File: config.mk
export PLATFORM = asap7
export DESIGN_NAME = oam_dma
export DESIGN_NICKNAME = d
export VERILOG_FILES = /design/src/rtl/oam_dma.sv
export SDC_FILE = /design/constraint.sdc
export NUM_CORES = 1
export LEC_CHECK = 0
export BUFFER_PORTS_ARGS = -buffer_cell BUFx2_ASAP7_75t_R
export CAP_MARGIN = 0
export CORE_ASPECT_RATIO = 1.25
export CORE_MARGIN = 1
export CORE_UTILIZATION = 45
export CORNER = WC
export DETAILED_ROUTE_END_ITERATION = 16
export GPL_TIMING_DRIVEN = 0
export PLACE_DENSITY = 0.9
export SYNTH_ARGS = -nofsm -noshare
export SYNTH_HDL_FRONTEND = slang
export SYNTH_SLANG_ARGS = --single-unit
File: constraint.sdc
# times in ps, capacitances in fF
create_clock -name clk -period 370 [get_ports clk]
set_input_delay 74 -clock clk [delete_from_list [all_inputs] [get_ports clk]]
set_output_delay 74 -clock clk [all_outputs]
set_load 2 [all_outputs]
File: src/rtl/oam_dma.sv
// OAM DMA engine at FF46: copies NUM_BYTES bytes from page XX00 into OAM FE00+.
// Optional macro OAM_DMA_ECHO_MIRROR_EN folds source pages E0-FF onto C0-DF.
module oam_dma #(
  parameter int CYCLES_PER_BYTE = 4,
  parameter int START_DELAY     = 4,
  parameter int NUM_BYTES       = 160
) (
  input  logic        clk,
  input  logic        reset,
  input  logic        reg_wr,
  input  logic [15:0] reg_addr,
  input  logic [7:0]  reg_wdata,
  output logic [7:0]  reg_rdata,
  output logic        dma_req,
  input  logic        dma_gnt,
  output logic [15:0] src_addr,
  input  logic [7:0]  rd_data,
  output logic        oam_we,
  output logic [7:0]  oam_addr,
  output logic [7:0]  oam_wdata,
  output logic        dma_active
);

  localparam int SW = (CYCLES_PER_BYTE > 2) ? $clog2(CYCLES_PER_BYTE) : 1;
  localparam int DW = (START_DELAY > 2) ? $clog2(START_DELAY) : 1;
  localparam logic [SW-1:0] SLOT_LAST = SW'(CYCLES_PER_BYTE - 1);
  localparam logic [7:0]    IDX_LAST  = 8'(NUM_BYTES - 1);
  localparam logic [DW-1:0] DCNT_INIT = DW'(START_DELAY - 1);

  typedef enum logic [1:0] {
    S_IDLE  = 2'd0,
    S_START = 2'd1,
    S_XFER  = 2'd2
  } state_t;

  state_t        state_q, state_d;
  logic          pend_q, pend_d;
  logic [DW-1:0] dcnt_q, dcnt_d;
  logic [7:0]    src_hi_q, src_hi_d;
  logic [7:0]    xsrc_q, xsrc_d;
  logic [7:0]    idx_q, idx_d;
  logic [SW-1:0] slot_q, slot_d;

  logic          xfer;
  logic          byte_done;
  logic          wr_hit;
  logic [7:0]    src_eff;

  // The running transfer keeps its own page copy so a restart write
  // does not redirect the bytes still being copied from the old page.
`ifdef OAM_DMA_ECHO_MIRROR_EN
  assign src_eff = (xsrc_q >= 8'hE0) ? (xsrc_q - 8'h20) : xsrc_q;
`else
  assign src_eff = xsrc_q;
`endif

  assign xfer      = (state_q == S_XFER);
  assign byte_done = xfer && dma_gnt && (slot_q == SLOT_LAST);
  assign wr_hit    = reg_wr && (reg_addr == 16'hFF46);

  always_ff @(posedge clk) begin
    if (reset) begin
      state_q  <= S_IDLE;
      pend_q   <= 1'b0;
      dcnt_q   <= '0;
      src_hi_q <= 8'h00;
      xsrc_q   <= 8'h00;
      idx_q    <= 8'h00;
      slot_q   <= '0;
    end else begin
      state_q  <= state_d;
      pend_q   <= pend_d;
      dcnt_q   <= dcnt_d;
      src_hi_q <= src_hi_d;
      xsrc_q   <= xsrc_d;
      idx_q    <= idx_d;
      slot_q   <= slot_d;
    end
  end

  always_comb begin
    state_d  = state_q;
    pend_d   = pend_q;
    dcnt_d   = dcnt_q;
    src_hi_d = src_hi_q;
    xsrc_d   = xsrc_q;
    idx_d    = idx_q;
    slot_d   = slot_q;

    if (xfer && dma_gnt) begin
      if (slot_q == SLOT_LAST) begin
        slot_d = '0;
        idx_d  = idx_q + 8'd1;
        if (idx_q == IDX_LAST) begin
          state_d = pend_q ? S_START : S_IDLE;
        end
      end else begin
        slot_d = slot_q + SW'(1);
      end
    end

    // Start-delay expiry wins over the old transfer's progress: restart at byte 0.
    if (pend_q) begin
      if (dcnt_q == '0) begin
        pend_d  = 1'b0;
        idx_d   = 8'h00;
        slot_d  = '0;
        xsrc_d  = src_hi_q;
        state_d = S_XFER;
      end else begin
        dcnt_d = dcnt_q - DW'(1);
      end
    end

    if (wr_hit) begin
      src_hi_d = reg_wdata;
      pend_d   = 1'b1;
      dcnt_d   = DCNT_INIT;
      if (state_d == S_IDLE) begin
        state_d = S_START;
      end
    end
  end

  assign reg_rdata  = src_hi_q;
  assign dma_req    = xfer;
  assign dma_active = xfer;
  assign src_addr   = xfer ? {src_eff, idx_q} : 16'h0000;
  assign oam_we     = byte_done;
  assign oam_addr   = byte_done ? idx_q : 8'h00;
  assign oam_wdata  = byte_done ? rd_data : 8'h00;

endmodule

File: asap7_excerpts/config.mk
# From asap7/config.mk (excerpt)
# A value set with ?= is a default, which the design's own settings replace.
export DONT_USE_CELLS          = *x1p*_ASAP7* *xp*_ASAP7*
export DONT_USE_CELLS          += SDF* ICG*
export IO_PLACER_H             ?= M4
export IO_PLACER_V             ?= M5
export PLACE_DENSITY ?= 0.60
export MIN_ROUTING_LAYER       ?= M2
export MIN_CLK_ROUTING_LAYER   ?= M4
export MAX_ROUTING_LAYER       ?= M7
File: asap7_excerpts/tech.lef
# From asap7/lef/asap7_tech_1x_201209.lef (excerpt)
LAYER M1
  TYPE ROUTING ;
  DIRECTION VERTICAL ;
  PITCH 0.036 ;
  WIDTH 0.018 ;
END M1
LAYER M2
  TYPE ROUTING ;
  DIRECTION HORIZONTAL ;
  WIDTH 0.018 ;
  PITCH 0.045 0.036 ;
END M2
LAYER M3
  TYPE ROUTING ;
  DIRECTION VERTICAL ;
  PITCH 0.036 ;
  WIDTH 0.018 ;
END M3
LAYER M4
  TYPE ROUTING ;
  DIRECTION HORIZONTAL ;
  PITCH 0.048 ;
  WIDTH 0.024 ;
END M4
LAYER M5
  TYPE ROUTING ;
  DIRECTION VERTICAL ;
  PITCH 0.048 ;
  WIDTH 0.024 ;
END M5
LAYER M6
  TYPE ROUTING ;
  DIRECTION HORIZONTAL ;
  PITCH 0.064 ;
  WIDTH 0.032 ;
END M6
LAYER M7
  TYPE ROUTING ;
  DIRECTION VERTICAL ;
  PITCH 0.064 ;
  WIDTH 0.032 ;
  TYPE ROUTING ;
  DIRECTION VERTICAL ;
END M7
# From asap7/lef/asap7sc7p5t_28_R_1x_220121a.lef (excerpt)
SITE asap7sc7p5t
  CLASS CORE ;
  SIZE 0.054 BY 0.270 ;
END asap7sc7p5t
File: asap7_excerpts/setRC.tcl
# From asap7/setRC.tcl (excerpt)
# kohm/um and fF/um, for estimates until the routed wires are extracted.
set_layer_rc -layer M2 -resistance 4.62311E-02 -capacitance 1.84542E-01
set_layer_rc -layer M3 -resistance 3.63251E-02 -capacitance 1.53955E-01
set_layer_rc -layer M4 -resistance 2.03083E-02 -capacitance 1.89434E-01
set_layer_rc -layer M5 -resistance 1.93005E-02 -capacitance 1.71593E-01
set_layer_rc -layer M6 -resistance 1.18619E-02 -capacitance 1.76146E-01
set_layer_rc -layer M7 -resistance 1.25311E-02 -capacitance 1.47030E-01
set_wire_rc -signal -resistance 3.23151E-02 -capacitance 1.73323E-01
set_wire_rc -clock -resistance 5.13971E-02 -capacitance 1.44549E-01
File: asap7_excerpts/cells.lib
/* Excerpt of the cell library that the flow read, with its values unchanged. Cells: for some kinds
   of gate, the type with the most instances after synthesis of the first run. It also covers part
   of the worst setup path after synthesis of the first run. Delay tables are given for some arcs of
   that path. All files have the units and conditions of the first. Other cells, attributes and
   tables are omitted. */
/* asap7/lib/NLDM/asap7sc7p5t_INVBUF_RVT_SS_nldm_220122.lib.gz */
library (asap7sc7p5t_INVBUF_RVT_SS_nldm_211120) {
  delay_model : table_lookup;
  capacitive_load_unit (1,ff);
  leakage_power_unit : "1pW";
  time_unit : "1ps";
  voltage_unit : "1V";
  input_threshold_pct_fall : 50;
  input_threshold_pct_rise : 50;
  nom_temperature : 100;
  nom_voltage : 0.63;
  output_threshold_pct_fall : 50;
  output_threshold_pct_rise : 50;
  slew_lower_threshold_pct_fall : 10;
  slew_lower_threshold_pct_rise : 10;
  slew_upper_threshold_pct_fall : 90;
  slew_upper_threshold_pct_rise : 90;
  operating_conditions (PVT_0P63V_100C) {
    process : 1;
    temperature : 100;
    voltage : 0.63;
  }
  lu_table_template (delay_template_7x7_x1) {
    variable_1 : input_net_transition;
    variable_2 : total_output_net_capacitance;
  }
  cell (BUFx2_ASAP7_75t_R) {
    area : 0.0729;
    leakage_power () {
      value : 1885.9;
    }
    pin (Y) {
      direction : output;
      function : "A";
      timing () {
        related_pin : "A";
        timing_sense : positive_unate;
        timing_type : combinational;
        cell_rise (delay_template_7x7_x1) {
          index_1 ("5, 10, 20, 40, 80, 160, 320");
          index_2 ("1.44, 2.88, 5.76, 11.52, 23.04, 46.08, 92.16");
          values ( \
            "24.4071, 29.7048, 39.3654, 58.0474, 95.0163, 168.819, 316.285", \
            "26.3042, 31.6256, 41.1868, 59.9505, 96.839, 170.67, 318.201", \
            "29.897, 35.1704, 44.8399, 63.53, 100.531, 174.337, 321.807", \
            "36.702, 41.9959, 51.6744, 70.2806, 107.291, 181.112, 328.579", \
            "46.8935, 52.3365, 62.1418, 80.8792, 117.768, 191.583, 339.081", \
            "60.9308, 66.7068, 76.5867, 95.437, 132.318, 205.994, 353.48", \
            "79.8397, 86.3696, 96.8407, 115.442, 152.355, 226.391, 373.977" \
          );
        }
      }
    }
    pin (A) {
      direction : input;
      capacitance : 0.5065;
    }
  }
  cell (INVx1_ASAP7_75t_R) {
    area : 0.04374;
    leakage_power () {
      value : 707.158;
    }
    pin (Y) {
      direction : output;
      function : "!A";
      timing () {
        related_pin : "A";
        timing_sense : negative_unate;
        timing_type : combinational;
        cell_fall (delay_template_7x7_x1) {
          index_1 ("5, 10, 20, 40, 80, 160, 320");
          index_2 ("0.72, 1.44, 2.88, 5.76, 11.52, 23.04, 46.08");
          values ( \
            "8.10077, 11.6397, 18.61, 32.5206, 60.4052, 116.053, 227.272", \
            "10.0385, 13.475, 20.5114, 34.4091, 62.2385, 117.783, 229.035", \
            "13.3213, 17.2632, 24.2587, 38.2193, 66.037, 121.527, 232.688", \
            "17.9629, 23.5335, 31.9242, 45.8725, 73.6283, 129.002, 240.03", \
            "24.2246, 32.2549, 44.0278, 61.344, 89.3587, 144.255, 254.776", \
            "32.7812, 43.8698, 60.0924, 84.6722, 119.795, 176.055, 286.655", \
            "43.8774, 59.4999, 82.2933, 116.631, 166.354, 236.966, 349.355" \
          );
        }
      }
    }
    pin (A) {
      direction : input;
      capacitance : 0.578766;
    }
  }
}
/* asap7/lib/NLDM/asap7sc7p5t_SEQ_RVT_SS_nldm_220123.lib */
library (asap7sc7p5t_SEQ_RVT_SS_nldm_220123) {
  cell (DFFHQNx1_ASAP7_75t_R) {
    area : 0.2916;
    leakage_power () {
      value : 3148.24;
    }
    pin (QN) {
      direction : output;
      function : "IQN";
    }
    pin (CLK) {
      direction : input;
      capacitance : 0.446638;
    }
    pin (D) {
      direction : input;
      capacitance : 0.524726;
    }
    ff (IQN,IQNN) {
      clocked_on : "CLK";
      next_state : "!D";
    }
  }
}
/* asap7/lib/NLDM/asap7sc7p5t_SIMPLE_RVT_SS_nldm_211120.lib.gz */
library (asap7sc7p5t_SIMPLE_RVT_SS_nldm_211120) {
  lu_table_template (delay_template_7x7_x1) {
    variable_1 : input_net_transition;
    variable_2 : total_output_net_capacitance;
  }
  cell (NAND2x1_ASAP7_75t_R) {
    area : 0.08748;
    pin (Y) {
      direction : output;
      function : "(!A) + (!B)";
      timing () {
        related_pin : "A";
        timing_sense : negative_unate;
        timing_type : combinational;
        cell_rise (delay_template_7x7_x1) {
          index_1 ("5, 10, 20, 40, 80, 160, 320");
          index_2 ("0.72, 1.44, 2.88, 5.76, 11.52, 23.04, 46.08");
          values ( \
            "15.0962, 19.883, 29.2549, 47.7918, 84.6969, 158.391, 305.688", \
            "16.7544, 21.5823, 30.9931, 49.4975, 86.3887, 160.096, 307.408", \
            "20.3222, 25.1208, 34.5319, 53.1347, 90.0094, 163.691, 310.89", \
            "27.0473, 32.5429, 42.1174, 60.3528, 97.3364, 171.251, 318.23", \
            "36.5192, 44.0199, 56.3233, 75.6876, 112.783, 186.234, 333.076", \
            "49.6106, 59.9014, 76.6312, 102.907, 143.096, 216.843, 363.528", \
            "67.8863, 81.7722, 104.887, 140.586, 195.538, 278.349, 425.004" \
          );
        }
      }
    }
    pin (A) {
      direction : input;
      capacitance : 0.924899;
    }
    pin (B) {
      direction : input;
      capacitance : 0.924444;
    }
  }
  cell (NOR2x1_ASAP7_75t_R) {
    area : 0.08748;
    leakage_power () {
      value : 1352.53;
    }
    pin (Y) {
      direction : output;
      function : "(!A * !B)";
    }
    pin (A) {
      direction : input;
      capacitance : 0.940205;
    }
    pin (B) {
      direction : input;
      capacitance : 0.955654;
    }
  }
}
Use of the excerpt's cells after synthesis of the first run
{ "synth_cell_usage": {"columns": ["cell_type", "count", "area_um2"], "rows": [
  ["DFFHQNx1", 31, 9.040],
  ["INVx1", 24, 1.050],
  ["NOR2x1", 18, 1.575],
  ["BUFx2", 17, 1.239],
  ["NAND2x1", 11, 0.962],
  ["other types (23)", 106, 11.300],
  ["all cells", 207, 25.165]
]} }

Slew, load and delay along the worst setup path after synthesis of the first run
Ideal clock, no wire load.
{ "synth_path_start": {"kind": "flip-flop to output port", "launch_clock_arrival_ps": 0.0} }
{ "synth_arcs": {"columns": ["cell_type", "arc", "edge_in_out", "input_slew_ps", "fanout", "load_cap_fF", "cell_delay_ps"], "rows": [
  ["DFFHQNx1", "CLK -> QN", "rise -> rise", 0.0, 7, 3.64, 92.8],
  ["INVx1", "A -> Y", "rise -> fall", 69.0, 9, 5.26, 54.2],
  ["NAND2x1", "A -> Y", "fall -> rise", 64.1, 2, 1.38, 38.9],
  ["BUFx2", "A -> Y", "rise -> rise", 42.9, 10, 9.18, 63.5],
  ["INVx1", "A -> Y", "rise -> fall", 70.4, 2, 2.51, 38.3],
  ["BUFx2", "A -> Y", "fall -> fall", 41.2, 1, 2.00, 42.1]
]} }
{ "synth_capture": {"arrival_ps": 329.8, "t_required_ps": 296.0, "path_slack_ps": -33.8} }

==> results of run 1 <==
==> cell usage after synthesis (all sizes together) <==
cell,instances,area [um^2]
BUF,27,2.17
OA31,1,0.219
OR4,5,0.510
AND2,15,1.37
OA211,16,1.87
NAND2,11,0.962
NAND3,1,0.160
AND5,1,0.292
OR2,2,0.175
OA21,4,0.408
AO211,1,0.233
AND3,13,1.15
OR3,7,0.612
AND4,1,0.102
OAI21,5,0.583
XNOR2,1,0.175
XOR2,3,0.481
NOR2,18,1.57
AO21,11,0.962
INV,24,1.05
OR5,5,0.598
DFFHQN,31,9.04
AOI21,4,0.467
==> per-layer routing <==
layer	GRT usage (%)	vias to the layer above	share of wire [%]
M1	-	908	-
M2	15.4	1108	32
M3	19.1	141	55
M4	3.85	25	10
M5	1.77	0	2.2
M6	0	0	0
M7	0	-	0
==> cell families after synthesis <==
family / Yosys count / share of synthesized area (%)
and+or+nand+nor: 79 / 29.8
buffers and inverters: 51 / 12.8
AOI/OAI and AO/OA: 42 / 18.8
DFF: 31 / 35.9
xor gates and xnor gates: 4 / 2.61
==> what timing repair did <==
item / 4_1_cts / 5_1_grt
pin swaps: 7 / 10
cloned: 2 / 0
gates resized for setup: 65 / 58
hold buffers: 0 / 0
setup buffers: 20 / 11
setup endpoints to repair: 40 / 43
==> where the power goes <==
group          switching, uW  internal, uW  leakage (uW)
registers           0.000348          77.5        0.0775
logic                   3.49          4.68         0.669
clock network           25.6          20.4       0.00943
==> critical path, stage by stage, from the launching register on <==
cell      delay [ps]
DFFHQNx1          92
OR2x2             49
OR4x1             64
BUFx3             43
INVx3             17
AND2x2            33
BUFx6f            25
==> worst paths after layout <==
| kind | endpoint | slack, ps | cells after the start |
|---|---|---|---|
| setup / recovery | oam_wdata[3] | -102 | 6 |
| hold / removal | dcnt_q[0] | 21 | 2 |
| setup reg to reg | idx_q[0] | -30 | 7 |
| hold reg to reg | pend_q | 116 | 2 |
==> metrics by stage <==
step | worst slack, ps | cells | TNS (ps) | hold slack [ps]
finish | -102 | 383 | -2456 | 20.6
global placement | -48.6 | 344 | -864 | 93.4
detailed placement | -50.4 | 344 | -948 | 95.1
CTS | -90.9 | 374 | -1994 | 19.4
global route | -116 | 383 | -2978 | 16.9
floorplan | -15.7 | 207 | -30.5 | 90.5
==> cell type report <==
cell class / count / area, um^2
clock buffers: 8 / 0.671
fillers: 252 / 14.1
well taps: 60 / 1.75
flip-flops and latches: 31 / 9.04
plain buffers: 26 / 2.32
repair inverters: 1 / 0.0729
inverters: 24 / 1.20
multi-input cells: 125 / 14.0
repair buffers: 108 / 10.7
==> flip-flops by register name, indices dropped and copies added (netlist names) <==
| register | count |
|---|---|
| state_q | 2 |
| slot_q | 2 |
| idx_q | 8 |
| pend_q | 1 |
| dcnt_q | 2 |
| reg_rdata | 8 |
| src_eff | 8 |
==> metrics.md, run 1 <==
| Metric | Value |
|---|---|
| Status | finished, violations left |
| Failing checks | setup timing |
| Die width | approximately 8.7 um |
| Post-synthesis sequential area ratio | about 36% |
| Die footprint | 90.0 um^2 |
| CP startpoint | slot_q[0] |
| Crit path launch type | flop |
| Vias post-DR | between 2000 and 2500 |
| Number of global-route vias before repair | ~2200 |
| Final Hold Viols | 0 |
| Post-Syn Instances | just over 200 |
| Core Area | approximately 54 um^2 |
| Crit path kind | flop to output port |
| Maximum VDD drop | between 1 and 1.5 mV |
| Hpwl dp | between 400 and 500 um |
| Max-slew headroom | 61.9% |
| CTS Buffer Depth | 2 |
| Fmax | 2120 MHz |
| Slew @ Worst Pin | roughly 120 ps |
| Tcrit/Tclk final | 128% |
| Max Slew Vio Count | 0 |
| Global-route wire length before repair | roughly 990 um |
| RSZ-0062 raised after global routing | true |
| Worst EP arrival | approximately 400 ps |
| Standard-cell rows | 30 |
| Drt pass-1 iters | 4 |
| Leakage power | 0.756 uW |
| Io pins | around 80 |
| Max-cap viol count | 0 |
| Grt ovf | 0 |
| CTS clk-pin slew, worst paths | around 45 ps |
| M4 WL post-DR | about 65 um |
| Largest net degree at the start of global routing | 11 |
| Hold Startpoint | reset |
| Layout Skew | between 6 and 7 ps |
| GPL Wtd Cong | 0.524 |
| Critical Path Sink Type | output port |
| Synth unique cells | 28 |
| Final setup margin | -102 ps |
| Routed WL | 629 um |
| Skew-Pair Late Insertion Delay | around 74 ps |
| Clock sink count | 31 |
| CTS H-tree depth | 2 |
| Layout area overhead | 57.9% |
| FF-to-FF Start | slot_q[0] |
| Most frequent cells in the layout | BUFx2, BUFx6f, DFFHQNx1 |
| Final total power | between 100 and 150 uW |
| Detail-routed via count per cell | 5.70 |
| CP Max Fanout | 4 |
| DRT M2 WL | ~200 um |
| Initial DRC Count | 28 |
| Post-Syn Area | roughly 25 um^2 |
| Count of final setup violators | 37 |
| Post-route cell area | between 30 and 40 um^2 |
| Final Net Count | approximately 360 |
| Post-route ant nets | 0 |
| Yosys warnings | 1 |
| Post-DP Area | 32.6 um^2 |
| Synth Register Bits | 31 |
| Starting Density | between 40% and 50% |
| Share of layout cells above drive strength 1 | about 63% |
| DR WL M3 | roughly 350 um |
| Worst EP required | about 300 ps |
| Port Buffer Count | between 70 and 80 |
| DIE HEIGHT | around 10 um |
| Diode count | 0 |
| PD cells | 3330 mW/mm^2 |
| Synth Area per Inst | around 0.12 um^2 |
| GRT Total Usage | around 8.3% |
| TritonCTS buffer count | 5 |
| Layout Utilization | ~74% |
| Number of remaining DRC errors | 0 |
| Tmin final | ~470 ps |
| Syn_nets | around 240 |
| Min-delay worst type | input pin to flop |
| CTS tree | built |
| Commonest non-fill, non-tap cell in the layout | BUFx2 |
| Clk root buf | BUFx2 |
| WL per Instance | around 1.6 um |
Note: power is estimated with default switching activity, not from simulation.
==> inputs of run 2 (changes only) <==
BUFFER_PORTS_ARGS = not set   (was -buffer_cell BUFx2_ASAP7_75t_R)
CORE_UTILIZATION = 50   (was 45)
DONT_BUFFER_PORTS = 1   (was not set)
PLACE_DENSITY = 0.82   (was 0.9)
==> run 2 against run 1 <==
The flow still finishes with violations (setup timing). Worst hold slack gained 4.9 ps. Final area shrank 23%. Core utilization shrank 12 points. Via count shrank 14%. Cell count shrank 23%. Non-clock buffer count shrank 84. Power shrank 11%. Largest power group unchanged. Worst setup slack gained 36 ps. Sequential cell count is the same.
==> metrics.md, run 2 (synthesis results as in run 1) <==
| Metric | Value |
|---|---|
| Die width | approximately 8.3 um |
| Tcrit/Tclk final | 118% |
| Worst EP arrival | 362 ps |
| Most frequent cells in the layout | BUFx2, DFFHQNx1, INVx1 |
| DRT M2 WL | roughly 160 um |
| Cell Chain, Critical Path | OR2x2, OR4x1, BUFx6f, NOR2x1 |
| Final Net Count | approximately 270 |
| CP startpoint | slot_q[1] |
| FF-to-FF Start | slot_q[1] |
| Worst EP required | 296 ps |
| Share of layout cells above drive strength 1 | approximately half |
| WL per Instance | 1.76 um |
| Slew @ Worst Pin | 123 ps |
| Final setup margin | -65.6 ps |
| Fill count | about 240 |
| Layout Skew | between 6 and 7 ps |
| DIE HEIGHT | approximately 10 um |
| TritonCTS buffer count | 5 |
| M4 WL post-DR | a little over 80 um |
| Maximum VDD drop | slightly above 1 mV |
| Largest net degree at the start of global routing | 11 |
| Initial DRC Count | 18 |
| Diode count | 0 |
| Multi-input logic area | ~14 um^2 |
| Register area | roughly 9 um^2 |
| CTS tree | built |
| Io pins | between 70 and 80 |
| Grt ovf | 0 |
| Vias post-DR | around 1900 |
| GPL Wtd Cong | 0.553 |
| Starting Density | 50.9% |
| Critical Path Sink Type | output port |
| Hpwl dp | between 300 and 400 um |
| Clk root buf | BUFx2 |
| Failing checks | setup timing |
| Global-route wire length before repair | just under 800 um |
| Status | finished, violations left |
| CTS H-tree depth | 2 |
| Max stage delay on crit path | between 80 and 90 ps |
| Master of the slowest instance on the critical path | DFFHQNx1 |
| CTS Buffer Depth | 2 |
| Max-slew headroom | between 60% and 70% |
| Hold Startpoint | reset |
| Port Buffer Count | 0 |
| Number of global-route vias before repair | 1806 |
| Max-cap viol count | 0 |
| Crit path launch type | flop |
| Leakage power | ~0.47 uW |
| PD cells | ~3800 mW/mm^2 |
| Count of final setup violators | 35 |
| CP Max Fanout | 10 |
| RSZ-0062 raised after global routing | true |
| TNS Setup | -1556 ps |
| Die footprint | ~83 um^2 |
| Max Slew Vio Count | 0 |
| Crit path kind | flop to output port |
| Detail-routed via count per cell | about 6.4 |
| Min-delay worst type | input pin to flop |
| Routed WL | about 520 um |
| Tmin final | about 440 ps |
| Final total power | roughly 120 uW |
| GRT Total Usage | 7.61% |
| Final Hold Viols | 0 |
| Commonest non-fill, non-tap cell in the layout | BUFx2 |
| Clock sink count | 31 |
| Drt pass-1 iters | 4 |
| Standard-cell rows | 29 |
| Number of remaining DRC errors | 0 |
| Fmax | approximately 2300 MHz |
| Core Area | 49.5 um^2 |
| DR WL M3 | approximately 250 um |
| Post-route ant nets | 0 |
| Skew-Pair Late Insertion Delay | ~73 ps |
| CTS clk-pin slew, worst paths | slightly above 40 ps |
| Layout area overhead | 21.4% |
==> run 2: changes by cell type in the layout (fill, tap and decap cells not counted), moves of 2 or more <==
cell and change:
AND3x1 -7, AND3x2 +7, BUFx12f -2, BUFx2 -41, BUFx3 -12, BUFx4f -3, BUFx6f -28, INVx4 -3
NOR2x1 +3, NOR2x2 -3
==> run 2: path summary, 6_finish.rpt <==
| path | slack [ps] | end | cells past startpoint |
|---|---|---|---|
| setup / recovery | -66 | oam_addr[7] | 4 |
| hold / removal | 25 | dcnt_q[0] | 2 |
| setup reg to reg | -20 | idx_q[7] | 6 |
| hold reg to reg | 114 | dcnt_q[1] | 2 |
==> run 2: stage by stage <==
step / instance area (um^2) / std cells / util [%] / hold WS (ps) / setup WS [ps]
after detailed placement: 26.9 / 265 / 54.4 / 95.4 / -48.0
final: 30.6 / 295 / 61.8 / 25.5 / -65.6
after floorplan: 25.2 / 207 / - / 90.5 / -15.7
after global routing: 30.6 / 295 / 61.8 / 22.1 / -78.3
after global placement: 26.9 / 265 / 54.4 / 93.2 / -45.5
after CTS: 29.2 / 288 / 59.0 / 24.2 / -62.2
==> run 2: power breakdown <==
part	switching [uW]	leakage, uW	internal [uW]
Combinational	2.12	0.384	1.05
Sequential	0.000343	0.0775	77.5
Clock	23.2	0.00566	12.8
==> run 2: critical path: cells and delay by family (launching register included) <==
family        cells  cell delay, ps
flops             1              88
buf+inv           1              49
simple gates      3             150
==> run 2: repair_timing <==
action,in CTS,in global routing
pin swaps,11,5
cloned,1,0
hold endpoints to repair,0,0
setup buffers,16,9
resized for setup,17,25
setup endpoints to repair,40,33
hold buffers,0,0
==> run 2: area by class of cell <==
cell class / instances / area share [%]
well taps: 58 / 5.53
clock buffers: 6 / 1.43
multi-input cells: 125 / 45.4
repair inverters: 1 / 0.143
plain buffers: 25 / 7.30
inverters: 24 / 3.86
flip-flops and latches: 31 / 29.6
repair buffers: 25 / 6.73
==> run 2: per-layer routing <==
metal  global-route usage, %  share of wire, %  vias to the layer above
M1                         -                 -                      738
M2                      14.3                31                      957
M3                      14.9                47                      147
M4                      5.27                16                       39
M5                      3.00               5.6                        0
M6                         0                 0                        0
M7                         0                 0                        -
==> inputs of run 3 (changes only) <==
--- a/config.mk
+++ b/config.mk
@@ -15,4 +15,5 @@
 export GPL_TIMING_DRIVEN = 0
 export PLACE_DENSITY = 0.82
+export SKIP_LAST_GASP = 1
 export SYNTH_ARGS = -nofsm -noshare
 export SYNTH_HDL_FRONTEND = slang
==> constraint.sdc (replaced) <==
# times in ps, capacitances in fF
create_clock -name clk -period 370 [get_ports clk]
set_input_delay 55.5 -clock clk [delete_from_list [all_inputs] [get_ports clk]]
set_output_delay 55.5 -clock clk [all_outputs]
set_load 2 [all_outputs]
==> run 3 against run 2 <==
Largest cell class unchanged. Worst setup slack improved by 14 ps. Sequential share of layout area fell by 0.42 points. Die area stayed put. The run still ends with setup timing unresolved.
==> metrics.md, run 3 (synthesis results as in run 1) <==
| Metric | Value |
|---|---|
| Status | finished, violations left |
| Failing checks | setup timing |
| Final Hold Viols | 0 |
| Final setup margin | -51.4 ps |
| CTS clk-pin slew, worst paths | about 50 ps |
| Io pins | a little under 80 |
| Die width | ~8.3 um |
| WP buf/inv | 1 |
| Worst EP arrival | roughly 370 ps |
| TNS Setup | -963 ps |
| Largest delay contributor family on the critical path | simple AND/OR/NAND/NOR gates |
| Vias post-DR | roughly 1800 |
| CTS H-tree depth | 2 |
| Cell Chain, Critical Path | OR2x2, OR4x1, INVx3, AND2x4 |
| Layout Skew | about 8 ps |
| GPL Wtd Cong | around 0.54 |
| CTS tree | built |
| Max stage delay on crit path | 89 ps |
| Top routing layer used | M5 |
| Maximum VDD drop | 1.10 mV |
| Skew-Pair Late Insertion Delay | approximately 77 ps |
| Multi-input logic area | approximately 14 um^2 |
| Share of layout cells above drive strength 1 | approximately 50% |
| Standard-cell rows | 29 |
| CTS Buffer Depth | 2 |
| CP Max Fanout | 6 |
| Finished Layout Cells | 295 |
| Slew @ Worst Pin | roughly 120 ps |
| Tcrit/Tclk final | 114% |
| Max-slew headroom | about three fifths |
| Max-cap viol count | 0 |
| Register area | between 9 and 10 um^2 |
| Register-to-Register Path Depth | 4 |
| Most frequent cells in the layout | BUFx2, DFFHQNx1, INVx1 |
| Max Slew Vio Count | 0 |
| Initial DRC Count | 25 |
| Fmax | between 2000 and 2500 MHz |
| Master of the slowest instance on the critical path | DFFHQNx1 |
| DIE HEIGHT | between 9 and 10 um |
| Clock sink count | 31 |
| M4 WL post-DR | roughly 77 um |
| Core Area | about 50 um^2 |
| DRT M2 WL | around 170 um |
| Leakage power | between 0.4 and 0.5 uW |
| Global-route wire length before repair | about 800 um |
| Commonest non-fill, non-tap cell in the layout | BUFx2 |
| Number of global-route vias before repair | ~1800 |
| Number of placed instances with taps included | roughly 270 |
| Largest net degree at the start of global routing | 11 |
| Grt ovf | 0 |
| Port Buffer Count | 0 |
| GRT Total Usage | under 10% |
| Starting Density | approximately 51% |
| RSZ-0062 raised after global routing | true |
| Worst EP required | around 310 ps |
| Critical path depth in cells | 4 |
| Diode count | 0 |
| Layout area overhead | 23.2% |
| Post-route ant nets | 0 |
| WL per Instance | 1.73 um |
| DR WL M3 | 243 um |
| Hpwl dp | 362 um |
| Clk root buf | BUFx2 |
| Hold depth | 3 |
| PD cells | 4270 mW/mm^2 |
| Final Net Count | 272 |
| Fill count | approximately 240 |
| Tmin final | between 400 and 500 ps |
| Number of remaining DRC errors | 0 |
| Crit path launch type | flop |
| Crit path kind | flop to output port |
| TritonCTS buffer count | 5 |
| Routed WL | ~510 um |
| Drt pass-1 iters | 2 |
| Layout Utilization | roughly 63% |
| Critical Path Sink Type | output port |
| Count of final setup violators | 28 |
| Die footprint | approximately 83 um^2 |
| Detail-routed via count per cell | slightly above 6 |
| Min-delay worst type | input pin to flop |
## run 3: timing repair
action                                  CTS  global route
cloned                                    1             0
resized for setup                        23            24
hold buffers                              0             1
endpoints found under the setup margin   33            40
setup buffers                            18             6
hold endpoints to repair                  0             1
pin swaps                                13             4
## run 3: metrics by stage
stage	instance area, um^2	worst slack, ps	hold WS [ps]	power (uW)
CTS	30.0	-48.8	2.06	133
global placement	26.9	-26.4	90.7	84.4
detailed placement	26.9	-27.3	92.0	84.4
finish	31.0	-51.4	4.63	132
global route	31.0	-65.2	0.623	136
floorplan	25.2	-12.0	86.0	84.0
## run 3: power breakdown
part | switching (uW) | internal (uW) | leakage (uW) | total (uW)
Combinational | 2.16 | 1.16 | 0.385 | 3.70
Clock | 26.6 | 24.3 | 0.0119 | 51.0
Sequential | 0.000352 | 77.5 | 0.0775 | 77.5
Total | 28.8 | 103 | 0.474 | 132
## run 3: worst paths after layout
check | startpoint | endpoint | slack (ps)
setup / recovery | slot_q[1] | oam_wdata[5] | -51
setup reg to reg | idx_q[1] | idx_q[7] | -10
hold / removal | dma_gnt | state_q[0] | 5
hold reg to reg | idx_q[1] | idx_q[1] | 111
## run 3: worst reg2reg max path, delay by kind of cell (launching register included)
kind / cells / stage delay [ps]
xor+xnor: 1 / 53
flops: 1 / 110
simple gates: 3 / 203
## run 3: layout make-up
cell class	instances	area share (%)
Clock inverter	1	0.235
Inverter	24	3.62
Timing Repair Buffer	24	7.20
Sequential cell	31	29.2
Timing Repair inverter	1	0.141
Clock buffer	7	2.21
Tap cell	58	5.46
Multi-Input combinational cell	125	45.4
Buffer	24	6.54
## run 3: layer usage
metal | vias to the layer above | GRT usage [%]
M1 | 736 | -
M2 | 928 | 13.5
M3 | 134 | 15.2
M4 | 34 | 5.47
M5 | 0 | 2.69
M6 | 0 | 0
M7 | - | 0
